`config.mk`:
```
export PLATFORM = ihp-sg13g2
export DESIGN_NAME = ikaopll_bus_sequencer
export DESIGN_NICKNAME = d
export VERILOG_FILES = /design/src/rtl/ikaopll_bus_sequencer.sv
export SDC_FILE = /design/constraint.sdc
export NUM_CORES = 1
export LEC_CHECK = 0
export BUFFER_PORTS_ARGS = -buffer_cell sg13g2_buf_2
export CORE_MARGIN = 30
export CORE_UTILIZATION = 31
export DETAILED_ROUTE_END_ITERATION = 12
export HOLD_SLACK_MARGIN = 0.1
export SLEW_MARGIN = 20
export SYNTH_ARGS = -nofsm -noshare
export SYNTH_HDL_FRONTEND = slang
export SYNTH_SLANG_ARGS = --single-unit
```
`constraint.sdc`:
```
create_clock -name i_EMUCLK -period 1.6 [get_ports i_EMUCLK]
set_input_delay 0.16 -clock i_EMUCLK [delete_from_list [all_inputs] [get_ports i_EMUCLK]]
set_output_delay 0.16 -clock i_EMUCLK [all_outputs]
set_load 0.05 [all_outputs]
```
`src/rtl/ikaopll_bus_sequencer.sv`:
```
// ikaopll_bus_sequencer: queued CPU-bus write sequencer for IKAOPLL cores.
// Commands {chip, A0, data} are queued on i_EMUCLK. Each one is replayed as a
// SETUP / STROBE / HOLD / WAIT bus cycle, and the cycle only advances on
// phiM-enabled edges.
module ikaopll_bus_sequencer #(
    parameter int FIFO_DEPTH = 16,
    parameter int NUM_CHIPS  = 1,
    parameter int CHIPW      = (NUM_CHIPS > 1) ? $clog2(NUM_CHIPS) : 1,
    parameter int WR_PULSE   = 2,
    parameter int ADDR_WAIT  = 12,
    parameter int DATA_WAIT  = 84
) (
    input  logic                          i_EMUCLK,
    input  logic                          i_RST,
    input  logic                          i_phiM_PCEN_n,
    input  logic                          i_CMD_VALID,
    input  logic [CHIPW+8:0]              i_CMD,
    output logic                          o_CMD_READY,
    output logic [NUM_CHIPS-1:0]          o_CS_n,
    output logic                          o_WR_n,
    output logic                          o_A0,
    output logic [7:0]                    o_D,
    output logic                          o_D_OE,
    output logic                          o_BUSY,
    output logic [$clog2(FIFO_DEPTH):0]   o_LEVEL
);

    localparam int PTRW = $clog2(FIFO_DEPTH);
    localparam int CMDW = CHIPW + 9;

    localparam logic [PTRW-1:0] PTR_ONE    = 1;
    localparam logic [PTRW:0]   LVL_ONE    = 1;
    localparam logic [PTRW:0]   LVL_FULL   = FIFO_DEPTH[PTRW:0];
    localparam logic [7:0]      PULSE_LOAD = 8'(WR_PULSE - 1);
    localparam logic [7:0]      ADDR_W8    = 8'(ADDR_WAIT);
    localparam logic [7:0]      DATA_W8    = 8'(DATA_WAIT);

    typedef enum logic [2:0] {
        S_IDLE,
        S_SETUP,
        S_STROBE,
        S_HOLD,
        S_WAIT
    } state_t;

    state_t            state_q, state_d;
    logic [7:0]        cnt_q, cnt_d;
    logic [PTRW-1:0]   wr_ptr_q, wr_ptr_d;
    logic [PTRW-1:0]   rd_ptr_q, rd_ptr_d;
    logic [PTRW:0]     level_q, level_d;
    logic              ready_q, ready_d;
    logic              a0_q, a0_d;
    logic [7:0]        data_q, data_d;
    logic [CHIPW-1:0]  chip_q, chip_d;
    logic [CMDW-1:0]   mem_q [FIFO_DEPTH];

    logic              phi_en;
    logic              push;
    logic              pop;
    logic              strobe;
    logic [7:0]        wait_len;
    logic [CMDW-1:0]   head;

    assign phi_en   = ~i_phiM_PCEN_n;
    // READY is registered, so a push never depends combinationally on a same-edge pop.
    assign push     = i_CMD_VALID & ready_q;
    assign pop      = phi_en & (state_q == S_IDLE) & (level_q != '0);
    assign head     = mem_q[rd_ptr_q];
    assign wait_len = a0_q ? DATA_W8 : ADDR_W8;
    assign strobe   = (state_q == S_STROBE);

    // Command storage: written on every accepted push, no reset needed.
    always_ff @(posedge i_EMUCLK) begin
        if (push) mem_q[wr_ptr_q] <= i_CMD;
    end

    // Queue pointers, occupancy and registered READY.
    always_comb begin
        wr_ptr_d = wr_ptr_q;
        rd_ptr_d = rd_ptr_q;
        level_d  = level_q;
        if (push) wr_ptr_d = wr_ptr_q + PTR_ONE;
        if (pop)  rd_ptr_d = rd_ptr_q + PTR_ONE;
        case ({push, pop})
            2'b10:   level_d = level_q + LVL_ONE;
            2'b01:   level_d = level_q - LVL_ONE;
            default: level_d = level_q;
        endcase
        ready_d = (level_d != LVL_FULL);
    end

    // Bus-cycle sequencing; every transition is gated by the phiM enable.
    always_comb begin
        state_d = state_q;
        cnt_d   = cnt_q;
        a0_d    = a0_q;
        data_d  = data_q;
        chip_d  = chip_q;
        if (phi_en) begin
            case (state_q)
                S_IDLE: begin
                    if (level_q != '0) begin
                        {chip_d, a0_d, data_d} = head;
                        state_d = S_SETUP;
                    end
                end
                S_SETUP: begin
                    cnt_d   = PULSE_LOAD;
                    state_d = S_STROBE;
                end
                S_STROBE: begin
                    if (cnt_q == 8'd0) state_d = S_HOLD;
                    else               cnt_d   = cnt_q - 8'd1;
                end
                S_HOLD: begin
                    // A zero wait skips WAIT entirely so the command costs exactly pulse+3.
                    if (wait_len == 8'd0) begin
                        state_d = S_IDLE;
                    end else begin
                        cnt_d   = wait_len - 8'd1;
                        state_d = S_WAIT;
                    end
                end
                S_WAIT: begin
                    if (cnt_q == 8'd0) state_d = S_IDLE;
                    else               cnt_d   = cnt_q - 8'd1;
                end
                default: state_d = S_IDLE;
            endcase
        end
    end

    // State and control registers with synchronous active-high reset.
    always_ff @(posedge i_EMUCLK) begin
        if (i_RST) begin
            state_q  <= S_IDLE;
            cnt_q    <= 8'd0;
            wr_ptr_q <= '0;
            rd_ptr_q <= '0;
            level_q  <= '0;
            ready_q  <= 1'b0;
            a0_q     <= 1'b0;
            data_q   <= 8'h00;
            chip_q   <= '0;
        end else begin
            state_q  <= state_d;
            cnt_q    <= cnt_d;
            wr_ptr_q <= wr_ptr_d;
            rd_ptr_q <= rd_ptr_d;
            level_q  <= level_d;
            ready_q  <= ready_d;
            a0_q     <= a0_d;
            data_q   <= data_d;
            chip_q   <= chip_d;
        end
    end

    // Chip selects decoded from state; an out-of-range chip index selects nobody.
    always_comb begin
        o_CS_n = '1;
        for (int i = 0; i < NUM_CHIPS; i++) begin
            o_CS_n[i] = ~(strobe & (chip_q == CHIPW'(i)));
        end
    end

    assign o_WR_n      = ~strobe;
    assign o_A0        = a0_q;
    assign o_D         = data_q;
    assign o_D_OE      = (state_q == S_SETUP) | (state_q == S_STROBE) | (state_q == S_HOLD);
    assign o_BUSY      = (state_q != S_IDLE) | (level_q != '0);
    assign o_LEVEL     = level_q;
    assign o_CMD_READY = ready_q;

endmodule

```
==> results of run 1 <==
metrics by stage:
stage | util | hold WS, ps | cells
2_1_floorplan | - | 263 | 902
3_3_place_gp | 0.347 | 286 | 952
3_5_place_dp | 0.347 | 288 | 952
4_1_cts | 0.378 | 145 | 1011
5_1_grt | 0.378 | 156 | 1011
6_report | 0.378 | 173 | 1011
sequential cells by signal (all words and copies together) (netlist names):
name         cells
chip_q           1
state_q          3
o_LEVEL          5
mem_q          160
cnt_q            8
o_A0             1
wr_ptr_q         4
o_CMD_READY      1
o_D              8
rd_ptr_q         4
layout make-up:
class | instances | area [um2]
Timing Repair Buffer | 133 | 1160
Tie cell | 195 | 1420
Clock inverter | 3 | 16.3
Sequential cell | 195 | 9550
Clock buffer | 49 | 1500
Multi-Input combinational cell | 428 | 6610
Fill cell | 3255 | 33500
Inverter | 8 | 43.5
tightest hold or removal path, delay by kind of cell:
family	cells	cell delay [ps]
buf+inv	2	210
mux	1	140
cell families after synthesis:
group | after synthesis
buffers and inverters | 84
DFF | 195
other | 1
AOI/OAI and AO/OA | 69
muxes | 201
xor gates and xnor gates | 11
and+or+nand+nor | 147
placed cells by master (no fill, tap or decap), types with 4 or more instances in the layout:
cell type	count
xor2_1	4
buf_8	35
nor3_1	10
nand2_1	16
nand2b_1	8
buf_16	16
buf_1	70
buf_2	53
a22oi_1	22
and2_1	5
nor2_1	52
mux4_1	40
or2_1	5
inv_1	11
a21o_1	4
o21ai_1	12
nor4_1	10
or4_1	4
tiehi	195
xnor2_1	7
dlygate4sd3_1	7
nand3_1	6
a21oi_1	28
nor2b_1	20
mux2_1	161
dfrbpq_1	195
cells in the mapped netlist:
cell type  number
dfrbpq_1      195
mux2_1        161
nor2_1         52
mux4_1         40
buf_1          39
a21oi_1        28
buf_2          26
a22oi_1        22
nor2b_1        20
nand2_1        16
o21ai_1        12
nor3_1         10
nor4_1         10
buf_4           8
inv_1           8
nand2b_1        8
xnor2_1         7
nand3_1         6
and2_1          5
or2_1           5
a21o_1          4
or4_1           4
xor2_1          4
a221oi_1        3
nand4_1         3
and4_1          2
buf_16          2
nor4_2          2
and3_1          1
buf_8           1
nand3b_1        1
nor3_2          1
or3_1           1
tiehi           1
metal layers:
| metal | share of wire | wire length (um) |
|---|---|---|
| Metal2 | 0.51 | 15400 |
| Metal5 | 0.0011 | 34 |
| Metal4 | 0.024 | 719 |
| Metal3 | 0.46 | 13800 |
power by group:
part           total, uW  switching (uW)  internal (uW)
sequential          7730             260           7470
combinational       3100            1380           1720
clock               4460            1480           2970
worst min path at each step:
stage,start,to
3_5_place_dp,cnt_q[7],cnt_q[7]
5_1_grt,i_CMD[0],mem_q[15][0]
6_report,i_CMD[0],mem_q[14][0]
3_3_place_gp,cnt_q[7],cnt_q[7]
4_1_cts,i_CMD[0],mem_q[14][0]
2_1_floorplan,cnt_q[7],cnt_q[7]
==> metrics.txt, run 1 <==
r2r setup slk=230 ps; Post-Syn Area=17000 um2; RSZ-0062 raised after global routing=no; number of CTS-inserted buffers=49; yosys warns=1; largest area contributor in the netlist=dfrbpq_1; pins over their fanout limit=1; DP Area=18700 um2; Critical Path Start Type=flip-flop; Metal4 Use GR=0; worst path cell trace=and2_1 > nand3_1 > nor2_1 > buf_1 > mux2_1; failing checks=fanout limit; IO Pins=33; Critical Path RT=1850 ps; Final period util=0.859; Critical Path End=mem_q[3][5]; crit path time final=1370 ps; first-pass GRT wire length=45500 um; die area=86400 um2; vias in the first global route=6481; total track usage=0.0459; total chip power=15300 uW; Initial Util=0.315; wire length per cell=29.6 um; Hold Path Stages=3; fmax=728 MHz; total negative slack=0 ps; post-route ant nets=0; PnR worst setup slack=226 ps; Worst Max-Slew Pin Slew=332 ps; root buf cell=buf_8; GR Util Metal3=0.0787; clock tree from TritonCTS=built; Area Overhead vs Synth=19.7%; Worst Path Max Fanout=7; Setup Viol. Count Final=0; row cnt=61; first-iteration detailed-routing DRC count=254; H-tree Lvls=5; main combinational cell family by area after synthesis=multiplexers; CP max stage delay=260 ps; post-synthesis xor/xnor area fraction=0.00941; Die Wd=294 um; Critical path origin=o_CMD_READY; Worst Path Arrival=1630 ps; initial antenna violation count=0; pre-CTS setup slack=209 ps; CTS Hold Bufs=7; num tapcells=0; Worst Path Buf+Inv=1; GP Congestion=0.470; Final Hold Viols=0; critical path class=reg -> reg; detailed-route DRC error count=0; slowest stage cell, crit path=nand3_1; Simple-Gate Fraction of Synth Area=0.0772; max-slew violations=0; hpwl dp=22200 um; Critical Path End Type=flip-flop; min-delay worst type=in -> reg; Worst R2R Path Depth=5; via count=5957; Port-buffer cells=32; Levels on crit path=5; synthesized flop and latch total=195; drt first pass iters=4; post-route cell area=20300 um2; Post-CTS Setup Bufs=0; Avg Vias per Cell=5.89; cell count after synthesis=708; clock sink total=195; Core Region=53800 um2; Leak=2.21 uW; syn avg cell area=24.0 um2; share of cells above drive strength 1=0.107; top cell type's share of synthesized area=0.563; worst r2r dst=mem_q[3][5]; peak supply drop=16.2 mV; r2r startpoint=o_CMD_READY; Power per Cell Area=753 nW/um2; Metal2 Track Usage GR=0.107; fin nets=1024; status=complete, but fails checks; Worst-path clk slew=30 ps; Synth area leaders=dfrbpq_1, mux2_1, mux4_1, nor2_1, buf_1; Max Root-Sink Buffers=3; gr busiest metal=Metal2; Total Wirelength=29900 um; largest net degree at the start of global routing=17; mux share of post-synthesis cell area=0.262; Clk Latency, worst-skew pair=370 ps; post-synthesis compound-gate area fraction=0.0410; Synth cell types=34; sequential share of the synthesized area=0.563; clock skew=4.42 ps; GRT overflow=0; Max transition margin=0.867; post-CTS sizing=0; delay-heaviest family, CP=simple AND/OR/NAND/NOR gates; Max Cap Viol=0; Die Y=294 um; diodes inserted=0
Note: power is estimated with default switching activity, not from simulation.
==> run 2, diff against run 1 <==
- PLACE_DENSITY_LB_ADDON: not set -> 0.05
==> run 2 against run 1 <==
The flow still finishes with violations (fanout limit). Routed wire length increased by 12%. Clock-buffer cell count stayed put. Fmax is 0.55% higher. Die area unchanged. Utilization increased by 0.29 points. Critical path depth shrank 1. Sequential share of layout area decreased by 0.35 points. Via count fell by 1.6%. Sequential power is essentially flat. Final area grew 0.76%. Non-clock buffer count is 8 higher.
==> metrics.txt, run 2 (synthesis gave the netlist of run 1 again) <==
Worst Path Max Fanout=8 (+1); WL Metal3=15300 um (+11%); Critical Path RT=1440 ps (-410 ps); post-route cell area=20500 um2 (+0.76%); drt first pass iters=4 (unchanged); hpwl dp=25400 um (+14%); pins over their fanout limit=1 (unchanged); total chip power=15500 uW (+1.3%); IO Pins=33 (unchanged); r2r startpoint=state_q[0]; detailed-route DRC error count=0 (unchanged); status=complete, but fails checks; fmax=732 MHz (+0.55%); min-delay worst type=in -> reg; via count=5861 (-1.6%); Clk Latency, worst-skew pair=380 ps (about the same); fin nets=1032 (+0.78%); most frequent cells in the layout=dfrbpq_1, tiehi, mux2_1; GP Congestion=0.456 (-3.0%); Critical Path Start Type=flip-flop; first-pass GRT wire length=50500 um (+11%); crit path time final=1370 ps (-7.55 ps); Setup Viol. Count Final=0 (unchanged); part of the power in registers=0.500 (-0.006); max-slew violations=0 (unchanged); pre-CTS setup slack=189 ps (-19.8 ps); Fillers=3276 (+0.65%); Comb power frac=0.209 (+0.006); DP Area=18800 um2 (+0.56%); Internal=12200 uW (+0.44%); Area Overhead vs Synth=20.6%; Port-buffer cells=32 (unchanged); GRT overflow=0 (unchanged); post-route ant nets=0 (unchanged); Initial Util=0.315 (unchanged); Clock Power Share=0.291 (about the same); Post-CTS Setup Bufs=0 (unchanged); switching pwr=3260 uW (+4.4%); Worst Max-Slew Pin Slew=322 ps (-10.6 ps); sw frac=0.211 (+0.00641); worst r2r dst=o_CMD_READY; total track usage=0.0525 (+0.00665); largest net degree at the start of global routing=17 (unchanged); PnR worst setup slack=234 ps (+7.55 ps); vias in the first global route=6554 (+1.1%); Biggest register=mem_q; total negative slack=0 ps (unchanged); Final Hold Viols=0 (unchanged); RSZ-0062 raised after global routing=no; failing checks=fanout limit; Multi-input gate area=6610 um2 (unchanged); Hold Path Stages=3 (unchanged); Max Cap Viol=0 (unchanged); number of flip-flops in the largest register=160 (unchanged); HP Start=i_CMD[9]; initial antenna violation count=0 (unchanged); Total Wirelength=33600 um (+12%); r2r setup slk=240 ps (about the same); Leak=2.20 uW (-0.54%); diodes inserted=0 (unchanged); peak supply drop=24.8 mV (+53%); wire length per cell=33.0 um (+12%); first-iteration detailed-routing DRC count=225 (-11%); Final period util=0.854 (-0.00472); Max Root-Sink Buffers=3 (unchanged); row cnt=61 (unchanged); post-CTS sizing=0 (unchanged); Worst R2R Path Depth=6 (+1); Seq. cell area=9550 um2 (unchanged); num tapcells=0 (unchanged); clock sink total=195 (unchanged); Core Region=53800 um2 (unchanged); Avg Vias per Cell=5.75 (-2.4%); die area=86400 um2 (unchanged); Max transition margin=0.872 (+0.00421); H-tree Lvls=5 (unchanged); DR WL Metal4=217 um (-70%); number of CTS-inserted buffers=49 (unchanged); share of cells above drive strength 1=0.108 (+0.00112); Worst-path clk slew=30 ps (about the same); Die Wd=294 um (unchanged); Die Y=294 um (unchanged); root buf cell=buf_8; wl on Metal2=18100 um (+18%); Power per Cell Area=756 nW/um2 (+0.49%); Worst Hold Slack=172 ps (-0.709 ps); Worst Hold End=mem_q[5][9]; Critical Path End Type=primary output; clock tree from TritonCTS=built; clock skew=6.05 ps (+1.63 ps); critical path class=reg -> out; Worst Path Arrival=1210 ps (-420 ps)
[run 2: metal layers]
layer,part of all wire,vias to the layer above,track usage
Metal1,-,3172,-
Metal2,0.54,2637,0.127
Metal3,0.46,46,0.0866
Metal4,0.0065,6,0.000347
Metal5,0.00071,-,0
[run 2: critical path: stages (launching register included)]
cell,delay [ps]
dfrbpq_1,220
buf_1,160
nor3_1,170
nand3_1,120
buf_2,160
[run 2: what timing repair did]
action,CTS,global route
hold buffers,10,0
endpoints found under the hold margin,32,0
setup endpoints to repair,0,0
[run 2: power by group through the flow]
stage / registers, uW / clock network, uW / logic (uW)
finish: 7740 / 4510 / 3240
global route: 7790 / 4780 / 3530
CTS: 7740 / 4580 / 3310
detailed placement: 7810 / 0 / 3280
global placement: 7800 / 0 / 3270
floorplan: 7850 / 0 / 2430
[run 2: worst max path at each step]
stage | startpoint | slack, ps | cells after the start | end
2_1_floorplan | o_CMD_READY | 350 | 7 | mem_q[13][0]
3_3_place_gp | rd_ptr_q[0] | 210 | 7 | chip_q
3_5_place_dp | i_CMD_VALID | 190 | 6 | mem_q[1][5]
4_1_cts | o_CMD_READY | 190 | 5 | mem_q[1][5]
5_1_grt | state_q[1] | 100 | 4 | o_BUSY
6_report | state_q[1] | 230 | 4 | o_BUSY
[run 2: final cells by class]
cell class | instances | area share
Clock inverter | 3 | 0.000798
Sequential cell | 195 | 0.467
Inverter | 8 | 0.00213
Clock buffer | 49 | 0.0735
Timing Repair Buffer | 141 | 0.0645
Tie cell | 195 | 0.0692
Multi-Input combinational cell | 428 | 0.323
[run 2: metrics by stage]
stage | utilization | std cells
finish | 0.380 | 1019
global route | 0.380 | 1019
global placement | 0.349 | 957
detailed placement | 0.349 | 957
floorplan | - | 902
CTS | 0.380 | 1019
==> run 3, diff against run 2 <==
- clock period: 1.6 -> 1.75 ns (I/O delays scaled with it)
==> run 3 against run 2 <==
Die area did not move. Critical path depth rose by 1. Global-route usage rose by 0.19 points. Cell count fell by 0.49%. Via count rose by 3.1%. Combinational power fell by 11%. Sequential share of layout area rose by 0.27 points. The flow still finishes with violations (fanout limit). Final area fell by 0.57%. Critical endpoint is now mem_q[15][3].
==> metrics.txt, run 3 (synthesis gave the netlist of run 1 again) <==
hpwl dp=26400 um (+4.0%); GRT overflow=0 (unchanged); Setup Viol. Count Final=0 (unchanged); r2r setup slk=260 ps (+20 ps); delay-heaviest family, CP=simple AND/OR/NAND/NOR gates; worst r2r dst=mem_q[15][3]; failing checks=fanout limit; critical path class=reg -> reg; total negative slack=0 ps (unchanged); GP Congestion=0.458 (+0.48%); r2r startpoint=o_CMD_READY; WL Metal3=16300 um (+6.8%); row cnt=61 (unchanged); Clk Latency, worst-skew pair=380 ps (about the same); num tapcells=0 (unchanged); initial antenna violation count=0 (unchanged); RSZ-0062 raised after global routing=no; wire length per cell=34.6 um (+4.9%); fmax=671 MHz; Die Wd=294 um (unchanged); CP max stage delay=290 ps (+70 ps); Core Region=53800 um2 (unchanged); Port-buffer cells=32 (unchanged); peak supply drop=20.0 mV (-19%); Final period util=0.851; share of cells above drive strength 1=0.104 (-0.00440); max-slew violations=0 (unchanged); die area=86400 um2 (unchanged); Die Y=294 um (unchanged); min-delay worst type=in -> reg; most frequent cells in the layout=dfrbpq_1, tiehi, mux2_1; via count=6040 (+3.1%); Fillers=3277 (+0.031%); IO Pins=33 (unchanged); first-iteration detailed-routing DRC count=155 (-31%); Worst Max-Slew Pin Slew=368 ps (+45.7 ps); slowest stage cell, crit path=buf_1; worst path cell trace=and2_1 > nand3_1 > nor2_1 > buf_1 > mux2_1; Max Root-Sink Buffers=3 (unchanged); clock skew=8.43 ps (+2.38 ps); wl on Metal2=18600 um (+2.6%); clock sink total=195 (unchanged); Initial Util=0.315 (unchanged); vias in the first global route=6773 (+3.3%); Worst Path Buf+Inv=1 (-1); Worst Path Arrival=1750 ps (+540 ps); Critical Path End=mem_q[15][3]; Avg Vias per Cell=5.96 (+3.6%); Biggest register=mem_q; clock tree from TritonCTS=built; diodes inserted=0 (unchanged); total track usage=0.0544 (+0.00186); Worst R2R Path Depth=5 (-1); pins over their fanout limit=1 (unchanged); root buf cell=buf_8; Power per Cell Area=694 nW/um2 (-8.2%); Area Overhead vs Synth=19.9%; number of CTS-inserted buffers=49 (unchanged); Worst Path Max Fanout=6 (-2); post-CTS sizing=0 (unchanged); detailed-route DRC error count=0 (unchanged); DP Area=18600 um2 (-0.71%); H-tree Lvls=5 (unchanged); number of flip-flops in the largest register=160 (unchanged); first-pass GRT wire length=52200 um (+3.3%); Critical Path RT=2010 ps (+570 ps); Worst Hold Slack=189 ps (+16.5 ps); status=complete, but fails checks; Worst-path clk slew=30 ps (about the same); Max Cap Viol=0 (unchanged); Critical Path End Type=flip-flop; fin nets=1027 (-0.48%); post-route ant nets=0 (unchanged); Critical Path Start Type=flip-flop; drt first pass iters=4 (unchanged); crit path time final=1490 ps; Max transition margin=0.853 (-0.0182); largest net degree at the start of global routing=17 (unchanged); Levels on crit path=5 (+1); Leak=2.20 uW (about the same); Critical path origin=o_CMD_READY; DR WL Metal4=212 um (-2.3%); Final Hold Viols=0 (unchanged); Total Wirelength=35100 um (+4.4%); post-route cell area=20300 um2 (-0.57%)
[run 3: changes by cell type in the layout (fill, tap and decap cells not counted), sizes merged]
cell,previous run,this run
buf,180,174
dlygate4sd3,10,11
[run 3: worst min-delay path by stage]
stage	endpoint	from	cells after the start	slack, ps
CTS	mem_q[3][7]	i_CMD[7]	3	160
global route	mem_q[3][7]	i_CMD[7]	3	170
finish	mem_q[3][7]	i_CMD[7]	3	190
global placement	cnt_q[7]	cnt_q[7]	2	290
detailed placement	cnt_q[7]	cnt_q[7]	2	290
floorplan	cnt_q[7]	cnt_q[7]	2	260
[run 3: final cells by class]
cell class | instances | area [um2] | area share
multi-input cells | 428 | 6610 | 0.325
clock inverters | 3 | 16.3 | 0.000803
flip-flops and latches | 195 | 9550 | 0.470
tie cells | 195 | 1420 | 0.0696
inverters | 8 | 43.5 | 0.00214
clock buffers | 49 | 1500 | 0.0739
repair buffers | 136 | 1200 | 0.0591
[run 3: per-stage QoR]
stage / total power [uW] / utilization / cells / worst slack [ps]
final: 14100 / 0.378 / 1014 / 261
after global routing: 14700 / 0.378 / 1014 / 99.2
after CTS: 14300 / 0.378 / 1014 / 237
after detailed placement: 10100 / 0.347 / 951 / 224
after global placement: 10000 / 0.347 / 951 / 216
after floorplan: 9400 / - / 902 / 496
[run 3: what timing repair did]
action	4_1_cts	5_1_grt
hold buffers	11	0
setup endpoints to repair	0	0
setup buffers	0	0
endpoints found under the hold margin	27	0
[run 3: metal layers]
metal   global-route usage  vias to the layer above  share of wire
Metal1                   -                     3165              -
Metal2               0.129                     2833           0.53
Metal3              0.0922                       42           0.47
Metal4                   0                        0         0.0060
Metal5                   0                        -              0
[run 3: worst min-delay path, cell delays in order]
cell	delay (ps)
buf_2	60
buf_1	150
mux2_1	140
[run 3: power by group]
part	total [uW]	switching (uW)	internal [uW]
Sequential	7100	271	6830
Combinational	2870	1310	1560
Clock	4160	1440	2720
Total	14100	3020	11100
